$ cat src/rtl/alu_sequencer_pkg.sv
`default_nettype none
// ============================================================================
// Module      : alu_sequencer_pkg
// Description : Shared opcodes, ALU op codes, FSM states and decode classes
//               for the rv32i_sc multi-cycle control path.
// Revision    : 1.0 - initial release
// ============================================================================
package alu_sequencer_pkg;

    localparam int INSTR_WIDTH = 32;

    localparam logic [6:0] c_opc_op     = 7'b0110011;
    localparam logic [6:0] c_opc_op_imm = 7'b0010011;
    localparam logic [6:0] c_opc_load   = 7'b0000011;
    localparam logic [6:0] c_opc_store  = 7'b0100011;
    localparam logic [6:0] c_opc_branch = 7'b1100011;
    localparam logic [6:0] c_opc_jal    = 7'b1101111;

    localparam logic [3:0] c_alu_add       = 4'd0;
    localparam logic [3:0] c_alu_sub       = 4'd1;
    localparam logic [3:0] c_alu_sll       = 4'd2;
    localparam logic [3:0] c_alu_slt       = 4'd3;
    localparam logic [3:0] c_alu_sltu      = 4'd4;
    localparam logic [3:0] c_alu_xor       = 4'd5;
    localparam logic [3:0] c_alu_srl       = 4'd6;
    localparam logic [3:0] c_alu_sra       = 4'd7;
    localparam logic [3:0] c_alu_or        = 4'd8;
    localparam logic [3:0] c_alu_and       = 4'd9;
    localparam logic [3:0] c_alu_slti_cmp  = 4'd10;
    localparam logic [3:0] c_alu_sltiu_cmp = 4'd11;

    typedef enum logic [1:0] {
        WB_ALU  = 2'd0,
        WB_LOAD = 2'd1,
        WB_PC4  = 2'd2
    } wb_sel_e;

    typedef enum logic [2:0] {
        ST_FETCH  = 3'd0,
        ST_DECODE = 3'd1,
        ST_EXEC   = 3'd2,
        ST_MEM    = 3'd3,
        ST_WB     = 3'd4,
        ST_TRAP   = 3'd5
    } state_e;

    typedef enum logic [2:0] {
        CLS_OP      = 3'd0,
        CLS_OP_IMM  = 3'd1,
        CLS_LOAD    = 3'd2,
        CLS_STORE   = 3'd3,
        CLS_BRANCH  = 3'd4,
        CLS_JAL     = 3'd5,
        CLS_ILLEGAL = 3'd6
    } instr_class_e;

    function automatic instr_class_e classify(input logic [6:0] opcode);
        case (opcode)
            c_opc_op:     return CLS_OP;
            c_opc_op_imm: return CLS_OP_IMM;
            c_opc_load:   return CLS_LOAD;
            c_opc_store:  return CLS_STORE;
            c_opc_branch: return CLS_BRANCH;
            c_opc_jal:    return CLS_JAL;
            default:      return CLS_ILLEGAL;
        endcase
    endfunction

endpackage
`default_nettype wire

$ cat src/rtl/alu_sequencer_if.sv
`default_nettype none
// ============================================================================
// Module      : alu_sequencer_if
// Description : Control bundle between the sequencer (master) and the
//               rv32i_sc datapath / memories (slave).
// Revision    : 1.0 - initial release
// ============================================================================
interface alu_sequencer_if;

    logic [31:0] instr;
    logic        imem_ack;
    logic        dmem_ack;
    logic        alu_zero;
    logic        alu_lsb;
    logic        imem_req;
    logic        ir_write;
    logic        dmem_req;
    logic        dmem_we;
    logic [3:0]  alu_ctrl;
    logic        alu_src;
    logic        reg_write;
    logic [1:0]  wb_sel;
    logic        pc_write;
    logic        pc_sel;
    logic        illegal;

    modport master (
        input  instr, imem_ack, dmem_ack, alu_zero, alu_lsb,
        output imem_req, ir_write, dmem_req, dmem_we, alu_ctrl, alu_src,
               reg_write, wb_sel, pc_write, pc_sel, illegal
    );

    modport slave (
        output instr, imem_ack, dmem_ack, alu_zero, alu_lsb,
        input  imem_req, ir_write, dmem_req, dmem_we, alu_ctrl, alu_src,
               reg_write, wb_sel, pc_write, pc_sel, illegal
    );

endinterface
`default_nettype wire

$ cat src/rtl/alu_sequencer_alu_op_decode.sv
`default_nettype none
// ============================================================================
// Module      : alu_op_decode
// Description : Combinational instruction decode into instruction class,
//               ALU opcode/operand select and branch-condition polarity.
// Revision    : 1.0 - initial release
// ============================================================================
module alu_op_decode
    import alu_sequencer_pkg::*;
(
    input  logic [31:0]  i_instr,
    output instr_class_e o_class,
    output logic [3:0]   o_alu_ctrl,
    output logic         o_alu_src,
    output logic         o_br_use_zero,
    output logic         o_br_invert,
    output logic         o_br_bad
);

    instr_class_e w_class;
    logic [2:0]   w_f3;
    logic         w_f7b5;
    logic         w_unused_bits;

    assign w_class       = classify(i_instr[6:0]);
    assign w_f3          = i_instr[14:12];
    assign w_f7b5        = i_instr[30];
    assign o_class       = w_class;
    assign w_unused_bits = ^{i_instr[31], i_instr[29:15], i_instr[11:7]};

    always_comb begin
        o_alu_ctrl    = c_alu_add;
        o_alu_src     = 1'b0;
        o_br_use_zero = 1'b0;
        o_br_invert   = 1'b0;
        o_br_bad      = 1'b0;
        case (w_class)
            CLS_OP, CLS_OP_IMM: begin
                o_alu_src = (w_class == CLS_OP_IMM);
                case (w_f3)
                    // funct7[5] on ADDI is immediate data, not a subtract select
                    3'b000:  o_alu_ctrl = (w_class == CLS_OP && w_f7b5) ? c_alu_sub : c_alu_add;
                    3'b001:  o_alu_ctrl = c_alu_sll;
                    3'b010:  o_alu_ctrl = c_alu_slt;
                    3'b011:  o_alu_ctrl = c_alu_sltu;
                    3'b100:  o_alu_ctrl = c_alu_xor;
                    3'b101:  o_alu_ctrl = w_f7b5 ? c_alu_sra : c_alu_srl;
                    3'b110:  o_alu_ctrl = c_alu_or;
                    default: o_alu_ctrl = c_alu_and;
                endcase
            end
            CLS_LOAD, CLS_STORE: begin
                o_alu_src = 1'b1;
            end
            CLS_BRANCH: begin
                // funct3[0] inverts the sense: BNE/BGE/BGEU
                o_br_invert = w_f3[0];
                case (w_f3)
                    3'b000, 3'b001: begin
                        o_alu_ctrl    = c_alu_sub;
                        o_br_use_zero = 1'b1;
                    end
                    3'b100, 3'b101: o_alu_ctrl = c_alu_slti_cmp;
                    3'b110, 3'b111: o_alu_ctrl = c_alu_sltiu_cmp;
                    default:        o_br_bad   = 1'b1;
                endcase
            end
            default: ;
        endcase
    end

endmodule
`default_nettype wire

$ cat src/rtl/alu_sequencer.sv
`default_nettype none
// ============================================================================
// Module      : alu_sequencer
// Description : Multi-cycle control FSM for the rv32i_sc datapath; drives
//               fetch/data handshakes, ALU control, PC update and writeback.
// Revision    : 1.0 - initial release
// ============================================================================
module alu_sequencer
    import alu_sequencer_pkg::*;
(
    input  logic            clk,
    input  logic            rst,
    alu_sequencer_if.master bus
);

    state_e       r_state;
    state_e       w_next;
    instr_class_e w_class;
    logic [3:0]   w_dec_alu_ctrl;
    logic         w_dec_alu_src;
    logic         w_br_use_zero;
    logic         w_br_invert;
    logic         w_br_bad;
    logic         w_taken;

    logic         w_imem_req;
    logic         w_ir_write;
    logic         w_dmem_req;
    logic         w_dmem_we;
    logic [3:0]   w_alu_ctrl;
    logic         w_alu_src;
    logic         w_reg_write;
    wb_sel_e      w_wb_sel;
    logic         w_pc_write;
    logic         w_pc_sel;

    alu_op_decode u_decode (
        .i_instr       (bus.instr),
        .o_class       (w_class),
        .o_alu_ctrl    (w_dec_alu_ctrl),
        .o_alu_src     (w_dec_alu_src),
        .o_br_use_zero (w_br_use_zero),
        .o_br_invert   (w_br_invert),
        .o_br_bad      (w_br_bad)
    );

    assign w_taken = (w_br_use_zero ? bus.alu_zero : bus.alu_lsb) ^ w_br_invert;

    always_ff @(posedge clk or posedge rst) begin
        if (rst) begin
            r_state <= ST_FETCH;
        end else begin
            r_state <= w_next;
        end
    end

    always_comb begin
        w_next      = r_state;
        w_imem_req  = 1'b0;
        w_ir_write  = 1'b0;
        w_dmem_req  = 1'b0;
        w_dmem_we   = 1'b0;
        w_alu_ctrl  = c_alu_add;
        w_alu_src   = 1'b0;
        w_reg_write = 1'b0;
        w_wb_sel    = WB_ALU;
        w_pc_write  = 1'b0;
        w_pc_sel    = 1'b0;
        case (r_state)
            ST_FETCH: begin
                w_imem_req = 1'b1;
                if (bus.imem_ack) begin
                    w_ir_write = 1'b1;
                    w_next     = ST_DECODE;
                end
            end
            ST_DECODE: begin
                w_next = (w_class == CLS_ILLEGAL) ? ST_TRAP : ST_EXEC;
            end
            ST_EXEC: begin
                w_alu_ctrl = w_dec_alu_ctrl;
                w_alu_src  = w_dec_alu_src;
                case (w_class)
                    CLS_OP, CLS_OP_IMM, CLS_JAL: w_next = ST_WB;
                    CLS_LOAD, CLS_STORE:         w_next = ST_MEM;
                    CLS_BRANCH: begin
                        if (w_br_bad) begin
                            w_next = ST_TRAP;
                        end else begin
                            w_pc_write = 1'b1;
                            w_pc_sel   = w_taken;
                            w_next     = ST_FETCH;
                        end
                    end
                    default: w_next = ST_TRAP;
                endcase
            end
            ST_MEM: begin
                // address operands stay selected for the whole access
                w_alu_ctrl = w_dec_alu_ctrl;
                w_alu_src  = w_dec_alu_src;
                w_dmem_req = 1'b1;
                w_dmem_we  = (w_class == CLS_STORE);
                if (bus.dmem_ack) begin
                    if (w_class == CLS_STORE) begin
                        w_pc_write = 1'b1;
                        w_next     = ST_FETCH;
                    end else begin
                        w_next = ST_WB;
                    end
                end
            end
            ST_WB: begin
                w_reg_write = 1'b1;
                w_pc_write  = 1'b1;
                w_pc_sel    = (w_class == CLS_JAL);
                w_wb_sel    = (w_class == CLS_LOAD) ? WB_LOAD :
                              (w_class == CLS_JAL)  ? WB_PC4  : WB_ALU;
                w_next      = ST_FETCH;
            end
            ST_TRAP: w_next = ST_TRAP;
            default: w_next = ST_FETCH;
        endcase
        // reset must silence requests immediately, not at the next edge
        if (rst) begin
            w_imem_req  = 1'b0;
            w_ir_write  = 1'b0;
            w_dmem_req  = 1'b0;
            w_dmem_we   = 1'b0;
            w_alu_ctrl  = c_alu_add;
            w_alu_src   = 1'b0;
            w_reg_write = 1'b0;
            w_wb_sel    = WB_ALU;
            w_pc_write  = 1'b0;
            w_pc_sel    = 1'b0;
        end
    end

    assign bus.imem_req  = w_imem_req;
    assign bus.ir_write  = w_ir_write;
    assign bus.dmem_req  = w_dmem_req;
    assign bus.dmem_we   = w_dmem_we;
    assign bus.alu_ctrl  = w_alu_ctrl;
    assign bus.alu_src   = w_alu_src;
    assign bus.reg_write = w_reg_write;
    assign bus.wb_sel    = w_wb_sel;
    assign bus.pc_write  = w_pc_write;
    assign bus.pc_sel    = w_pc_sel;
    assign bus.illegal   = (r_state == ST_TRAP) && !rst;

endmodule
`default_nettype wire

$ cat src/flat_wrapper.sv
// flat-port wrapper written by rule: the top's interface ports become plain ports
module alu_sequencer_flat import alu_sequencer_pkg::*;
  (clk, rst, bus_instr, bus_imem_ack, bus_dmem_ack, bus_alu_zero, bus_alu_lsb, bus_imem_req, bus_ir_write, bus_dmem_req, bus_dmem_we, bus_alu_ctrl, bus_alu_src, bus_reg_write, bus_wb_sel, bus_pc_write, bus_pc_sel, bus_illegal);
  alu_sequencer_if bus_i ();
  input  logic clk;
  input  logic rst;
  input wire logic [$bits(bus_i.instr)-1:0] bus_instr;
  input wire logic [$bits(bus_i.imem_ack)-1:0] bus_imem_ack;
  input wire logic [$bits(bus_i.dmem_ack)-1:0] bus_dmem_ack;
  input wire logic [$bits(bus_i.alu_zero)-1:0] bus_alu_zero;
  input wire logic [$bits(bus_i.alu_lsb)-1:0] bus_alu_lsb;
  output wire logic [$bits(bus_i.imem_req)-1:0] bus_imem_req;
  output wire logic [$bits(bus_i.ir_write)-1:0] bus_ir_write;
  output wire logic [$bits(bus_i.dmem_req)-1:0] bus_dmem_req;
  output wire logic [$bits(bus_i.dmem_we)-1:0] bus_dmem_we;
  output wire logic [$bits(bus_i.alu_ctrl)-1:0] bus_alu_ctrl;
  output wire logic [$bits(bus_i.alu_src)-1:0] bus_alu_src;
  output wire logic [$bits(bus_i.reg_write)-1:0] bus_reg_write;
  output wire logic [$bits(bus_i.wb_sel)-1:0] bus_wb_sel;
  output wire logic [$bits(bus_i.pc_write)-1:0] bus_pc_write;
  output wire logic [$bits(bus_i.pc_sel)-1:0] bus_pc_sel;
  output wire logic [$bits(bus_i.illegal)-1:0] bus_illegal;
  assign bus_i.instr = bus_instr;
  assign bus_i.imem_ack = bus_imem_ack;
  assign bus_i.dmem_ack = bus_dmem_ack;
  assign bus_i.alu_zero = bus_alu_zero;
  assign bus_i.alu_lsb = bus_alu_lsb;
  assign bus_imem_req = bus_i.imem_req;
  assign bus_ir_write = bus_i.ir_write;
  assign bus_dmem_req = bus_i.dmem_req;
  assign bus_dmem_we = bus_i.dmem_we;
  assign bus_alu_ctrl = bus_i.alu_ctrl;
  assign bus_alu_src = bus_i.alu_src;
  assign bus_reg_write = bus_i.reg_write;
  assign bus_wb_sel = bus_i.wb_sel;
  assign bus_pc_write = bus_i.pc_write;
  assign bus_pc_sel = bus_i.pc_sel;
  assign bus_illegal = bus_i.illegal;
  alu_sequencer u_core (.clk(clk), .rst(rst), .bus(bus_i));
endmodule
$ cat config.mk
export PLATFORM = ihp-sg13g2
export DESIGN_NAME = alu_sequencer_flat
export DESIGN_NICKNAME = d
export VERILOG_FILES = /design/src/rtl/alu_sequencer_pkg.sv /design/src/rtl/alu_sequencer_if.sv /design/src/rtl/alu_sequencer_alu_op_decode.sv /design/src/rtl/alu_sequencer.sv /design/src/flat_wrapper.sv
export SDC_FILE = /design/constraint.sdc
export NUM_CORES = 1
export LEC_CHECK = 0
export BUFFER_PORTS_ARGS = -buffer_cell sg13g2_buf_4
export CELL_PAD_IN_SITES_DETAIL_PLACEMENT = 0
export CELL_PAD_IN_SITES_GLOBAL_PLACEMENT = 2
export CORE_MARGIN = 20
export CORE_UTILIZATION = 22
export CTS_CLUSTER_SIZE = 4
export DETAILED_ROUTE_END_ITERATION = 10
export GPL_TIMING_DRIVEN = 1
export PLACE_DENSITY_LB_ADDON = 0.1
export SYNTH_ARGS = -nofsm -noshare
export SYNTH_HDL_FRONTEND = slang
export SYNTH_SLANG_ARGS = --single-unit
$ cat constraint.sdc
create_clock -name clk -period 1.2 [get_ports clk]
set_input_delay 0.12 -clock clk [delete_from_list [all_inputs] [get_ports clk]]
set_output_delay 0.12 -clock clk [all_outputs]
set_load 0.02 [all_outputs]
==> results by group, run 1 <==
Placed design
  • IO Port Bufs: 31
  • Area of placed instances: ~1600 µm²
  • Post-detail-place hpwl: 2.77 mm
  • GPL Wtd Cong: between 0.5 and 0.6

Synth
  • Synth Area per Inst: around 11 µm²
  • Synth Net Count: roughly 130
  • Top cell type's share of synthesized area: about 14%
  • Largest family of logic cells by synthesized area: simple AND/OR/NAND/NOR gates
  • Area contributors post-synth: dfrbpq_1, nor3_1, o21ai_1, a21oi_1, nor2b_1
  • Yosys cell types: 29
  • Seq cells post-synth: 3
  • XOR/XNOR Fraction of Synth Area: ~5.6%
  • Mux share of post-synthesis cell area: about 1.8%
  • Post-synthesis compound-gate area fraction: approximately a fifth
  • Synth area leader: dfrbpq_1
  • Simple-gate share of the synthesized area: 51.5%
  • Post-synthesis sequential area ratio: between 10 and 15%
  • YS warnings: 1
  • Post-synthesis cell count: 94
  • Post-Syn Area: around 1000 µm²

Finish
  • Fin nets: between 150 and 200
  • Largest register by flop count: u_core.r_state
  • Most common cell after layout, fill and taps aside: buf_4
  • Final Core Density: roughly two fifths
  • Fill cells: 306
  • Share of cells above drive strength 1: 32.4%
  • Commonest non-fill, non-tap cells in the layout: buf_4, buf_1, o21ai_1, nor3_1
  • Antenna cells: 0
  • Top flop regs: u_core.r_state x3
  • Cell area after layout: ~1700 µm²
  • Max reg flops: 3
  • Area added between synthesis and finish: 64.4%

Pwr
  • Overall power: 0.312 mW
  • Leakage: 176 nW
  • Gate power share: between 30% and 40%
  • Switching Fraction: 25.1%
  • Max VDD drop: 524 µV
  • Sequential Power Share: 40.3%
  • Internal Pwr Total: 0.233 mW
  • Sw Pwr: about 0.078 mW
  • Cell area power density: ~180 nW/µm²
  • Power share of the clock group: a little over a quarter

Routing
  • DR WL/cell: around 22 µm
  • Routed vias: ~800
  • Post-route DRC: 0
  • Drt pass-1 iters: 4
  • Metal3 WL: approximately 1.3 mm
  • Number of antenna-violating nets in the routed design: 0
  • WL final: 3.20 mm
  • DRT iter0 DRCs: 49
  • Via/cell ratio: around 5.5
  • Wl on Metal2: around 1.8 mm
  • Wire length on Metal4: 43 µm

Setup path
  • Worst EP required: between 1 and 1.5 ns
  • Worst-path fanout max: 3
  • Worst Setup Path Type: reg2out
  • Crit path capture type: output pin
  • Setup slack, reg-to-reg: 0.14 ns
  • CP arrival: 1.01 ns
  • Startpoint types: flip-flop

GRT
  • First-pass GRT wire length: around 5 mm
  • Gr ovfl total: 0
  • Initial antenna violation count: 0
  • Vias in the first global route: 826
  • Total GRT Usage: 3.77%
  • Largest net degree at the start of global routing: 9

Floorplanning
  • Io pins: 53
  • TAP cells: 0
  • DIE AREA: approximately 12000 µm²
  • Cell Rows: 17
  • Die height: roughly 110 µm
  • Core Area: ~4400 µm²
  • Die width: roughly 110 µm
  • Starting Density: 23.5%

Timing
  • Final Hold Vio Count: 0
  • RSZ-0062 raised after global routing: true
  • WHS: between 0.2 and 0.3 ns
  • F_max: 0.885 GHz
  • Worst Max-Slew Pin Slew: between 0.2 and 0.25 ns
  • Relative slew slack: about nine tenths
  • Final period utilization: 94.2%
  • Max-fanout violation count: 0
  • Period minus WS final: 1.13 ns
  • Clock Skew: between 0.002 and 0.003 ns
  • Max-slew violations: 0
  • Final setup viols: 0

Clocking
  • CTS tree: done
  • Worst-Skew Late Latency: roughly 0.14 ns
  • Hold_buf cts: 0
  • Max clock buf depth: 2
  • Htree depth: 1
  • Root buffer cell: buf_2
  • Sink Count: 3
  • CTS clock-pin slew for the worst setup and hold paths: roughly 0.030 ns
  • CTS Buf Count: 3

Job
  • Total of max-cap violations: 0

Status
  • Status: completed

Min path
  • Worst min-delay path class: in2async
-- metal layers --
metal | part of all wire [%] | global-route usage [%] | vias to the layer above
Metal1 | - | - | 442
Metal2 | 57 | 10.1 | 352
Metal3 | 42 | 5.49 | 10
Metal4 | 1.3 | 0.121 | 0
Metal5 | 0 | 0 | -
-- synth_stat cells --
library cell,n
a22oi_1,4
xor2_1,1
inv_1,7
a21oi_1,7
and3_1,2
nand2b_1,3
and4_1,1
nor3_1,9
buf_1,1
a21o_1,1
nor4_2,1
or2_1,2
and2_1,5
nand2_2,1
xnor2_1,3
nand3b_1,2
nor4_1,3
o21ai_1,9
nor2b_1,7
nor2b_2,2
nand4_1,1
nor2_1,8
or4_1,1
dfrbpq_1,3
a221oi_1,1
mux2_1,1
nand2_1,5
nand3_1,2
buf_4,1
-- power by group through the flow --
stage | clock (mW) | combinational (mW) | sequential [mW]
2_1_floorplan | 0 | 0.0382 | 0.127
3_3_place_gp | 0 | 0.0926 | 0.127
3_5_place_dp | 0 | 0.0931 | 0.127
4_1_cts | 0.0850 | 0.0935 | 0.126
5_1_grt | 0.0917 | 0.112 | 0.126
6_report | 0.0837 | 0.102 | 0.126
-- per-stage QoR --
stage                     cells  TNS [ns]  setup WS (ns)
after CTS                   142         0         0.0167
after global placement      138         0         0.0104
final                       145         0         0.0701
after floorplan              94         0         0.0860
after detailed placement    138         0         0.0217
after global routing        145  -0.00830       -0.00507
-- layout make-up --
cell class              instances  area [µm²]  area share (%)
inverters                       7        38.1            2.25
clock buffers                   3        27.2            1.61
multi-input cells              82         856            50.6
repair buffers                 49         615            36.4
clock inverters                 1        5.44           0.322
flip-flops and latches          3         149            8.80
-- critical path, stage by stage, from the launching register on --
cell      delay [ns]
dfrbpq_2        0.19
nor2b_2         0.11
and2_2          0.13
and2_1          0.10
and3_1          0.13
a21o_1          0.11
buf_4           0.10
-- timing repair --
action                     CTS  global route
setup buffers                0             3
setup endpoints to repair    0             7
hold endpoints to repair     0             0
gates resized for setup      0            11
-- path summary, 6_finish.rpt --
| path | startpoint | end | depth (start not counted) |
|---|---|---|---|
| worst max register to register | u_core.r_state[0] | u_core.r_state[0] | 7 |
| min in group clk | bus_imem_ack | u_core.r_state[0] | 4 |
| worst min-delay path | rst | u_core.r_state[1] | 2 |
| worst max-delay path | u_core.r_state[1] | bus_pc_write | 6 |
| worst min register to register | u_core.r_state[1] | u_core.r_state[2] | 3 |
| max in group asynchronous | rst | u_core.r_state[2] | 2 |
-- cells by family after synthesis --
logic type / Yosys count
buf+inv: 9
simple gates: 55
mux: 1
compound gates: 22
flops: 3
xor+xnor: 4
Note: power is estimated with default switching activity, not from simulation.
==> run 2, diff against run 1 <==
==> constraint.sdc (replaced) <==
create_clock -name clk -period 1.45 [get_ports clk]
set_input_delay 0.145 -clock clk [delete_from_list [all_inputs] [get_ports clk]]
set_output_delay 0.145 -clock clk [all_outputs]
set_load 0.02 [all_outputs]
==> run 2 against run 1 <==
First-iteration DRC count decreased by 22%; die area unchanged; final area decreased by 9.8%; via count decreased by 6.7%; sequential share of layout area increased by 0.83 points; utilization decreased by 3.8 points; critical endpoint unchanged; largest cell class unchanged.
==> results by group, run 2 (synthesized netlist as in run 1, its figures left out) <==
Status
  • Status: completed

Job
  • Total of max-cap violations: 0

Clocking
  • Root buffer cell: buf_2
  • Htree depth: 1
  • Hold_buf cts: 0
  • Post-CTS setup buffer count: 0
  • # resized after CTS: 0
  • Worst-Skew Late Latency: about 0.14 ns
  • Sink Count: 3
  • CTS tree: done
  • CTS clock-pin slew for the worst setup and hold paths: ~0.030 ns
  • CTS Buf Count: 3
  • Max clock buf depth: 2

Routing
  • Number of antenna-violating nets in the routed design: 0
  • DR WL/cell: approximately 24 µm
  • Post-route DRC: 0
  • Via/cell ratio: ~5.7
  • Routed vias: 750
  • Drt pass-1 iters: 4
  • DRT iter0 DRCs: 38
  • WL final: around 3.2 mm

Finish
  • Most common cell after layout, fill and taps aside: buf_4
  • Antenna cells: 0
  • Cell area after layout: ~1500 µm²
  • Share of cells above drive strength 1: 28.8%
  • Area added between synthesis and finish: 48.3%
  • Max reg flops: 3
  • Top flop regs: u_core.r_state x3
  • Fin nets: about 170
  • Largest register by flop count: u_core.r_state
  • Commonest non-fill, non-tap cells in the layout: buf_4, o21ai_1, nor3_1
  • Final Core Density: 34.8%

GRT
  • Initial antenna violation count: 0
  • Vias in the first global route: 783
  • Largest net degree at the start of global routing: 9
  • Gr ovfl total: 0
  • First-pass GRT wire length: 4.87 mm
  • Total GRT Usage: roughly 3.7%

Setup path
  • Slowest stage delay, CP: 0.25 ns
  • Worst reg2reg startpoint: u_core.r_state[0]
  • RR Endpoint: u_core.r_state[0]
  • Critical Path Most Common Cell: and2_1
  • Worst Setup Path Type: reg2out
  • Crit path capture type: output pin
  • CP arrival: roughly 1.2 ns
  • CP startpoint: u_core.r_state[1]
  • Worst EP required: 1.31 ns
  • Setup slack, reg-to-reg: 0.50 ns
  • R2r worst-path depth: 6
  • Critical path's slowest cell: dfrbpq_1
  • CP Depth: 6
  • Crit-path leading delay family: simple AND/OR/NAND/NOR gates
  • Worst Path Buf+Inv: 1
  • Worst-path fanout max: 7
  • Startpoint types: flip-flop
  • Crit path cell chain: nor2b_2, and2_1, and2_1, and3_1, a21o_1, buf_4
  • Worst Setup EP: bus_pc_write

Timing
  • Period minus WS final: ~1.3 ns
  • Worst Max-Slew Pin Slew: about 0.25 ns
  • F_max: between 0.7 and 0.8 GHz
  • Final setup viols: 0
  • Setup total negative slack: 0 ns
  • Final period utilization: 90.5%
  • Clock Skew: between 0.0015 and 0.002 ns
  • Final Hold Vio Count: 0
  • RSZ-0062 raised after global routing: false
  • Max-slew violations: 0
  • Relative slew slack: between 80% and 90%
  • Max-fanout violation count: 0

Min path
  • Worst min-delay path class: in2reg

Placed design
  • Post-detail-place hpwl: ~2.7 mm
  • IO Port Bufs: 31
  • Area of placed instances: 1490 µm²
  • GPL Wtd Cong: 0.511

Floorplanning
  • Cell Rows: 17
  • Die width: 108 µm
  • Die height: 108 µm
  • DIE AREA: 11700 µm²
  • Core Area: around 4400 µm²
  • Io pins: 53
  • Starting Density: 23.5%
  • TAP cells: 0

Pwr
  • Internal Pwr Total: 0.184 mW
  • Leakage: approximately 180 nW
  • Max VDD drop: 328 µV
  • Gate power share: between 20 and 30%
  • Cell area power density: approximately 160 nW/µm²
  • Switching Fraction: between 20% and 30%
  • Sw Pwr: around 0.062 mW
  • Sequential Power Share: between 40% and 50%
  • Power share of the clock group: between 20% and 30%
## run 2: power by group through the flow
stage                     clock (mW)  sequential, mW  combinational (mW)
after global routing          0.0770           0.104              0.0806
after detailed placement           0           0.105              0.0734
final                         0.0693           0.104              0.0733
after CTS                     0.0720           0.104              0.0737
after floorplan                    0           0.105              0.0316
after global placement             0           0.105              0.0731
## run 2: final cells by class
type                            instances  area, µm²
Clock buffer                            3       27.2
Clock inverter                          1       5.44
Fill cell                             319       2850
Inverter                                7       38.1
Multi-Input combinational cell         82        822
Sequential cell                         3        147
Timing Repair Buffer                   36        486
## run 2: per-stage QoR
step | instances | total power, mW | hold WS (ns) | worst slack, ns
floorplan | 94 | 0.136 | 0.318 | 0.311
global placement | 128 | 0.178 | 0.367 | 0.216
detailed placement | 128 | 0.178 | 0.363 | 0.216
CTS | 132 | 0.250 | 0.285 | 0.122
global route | 132 | 0.261 | 0.303 | 0.0618
finish | 132 | 0.247 | 0.284 | 0.138
## run 2: how the worst min path moves through the flow
stage                              to              start  slack, ns  cells after the start
global placement    u_core.r_state[2]  u_core.r_state[1]       0.37                      2
CTS                 u_core.r_state[0]       bus_imem_ack       0.28                      4
floorplan           u_core.r_state[2]  u_core.r_state[1]       0.32                      2
detailed placement  u_core.r_state[2]  u_core.r_state[1]       0.36                      2
finish              u_core.r_state[0]       bus_imem_ack       0.28                      4
global route        u_core.r_state[0]                rst       0.30                      2
## run 2: worst min-delay path, cell delays in order
cell and delay [ns]:
buf_4 0.07, or4_1 0.07, o21ai_1 0.04, a21oi_1 0.04
## run 2: metal layers
layer | global-route usage (%) | wire [µm]
Metal3 | 5.34 | 1310
Metal2 | 9.95 | 1780
Metal4 | 0.0809 | 65
Metal5 | 0 | 0
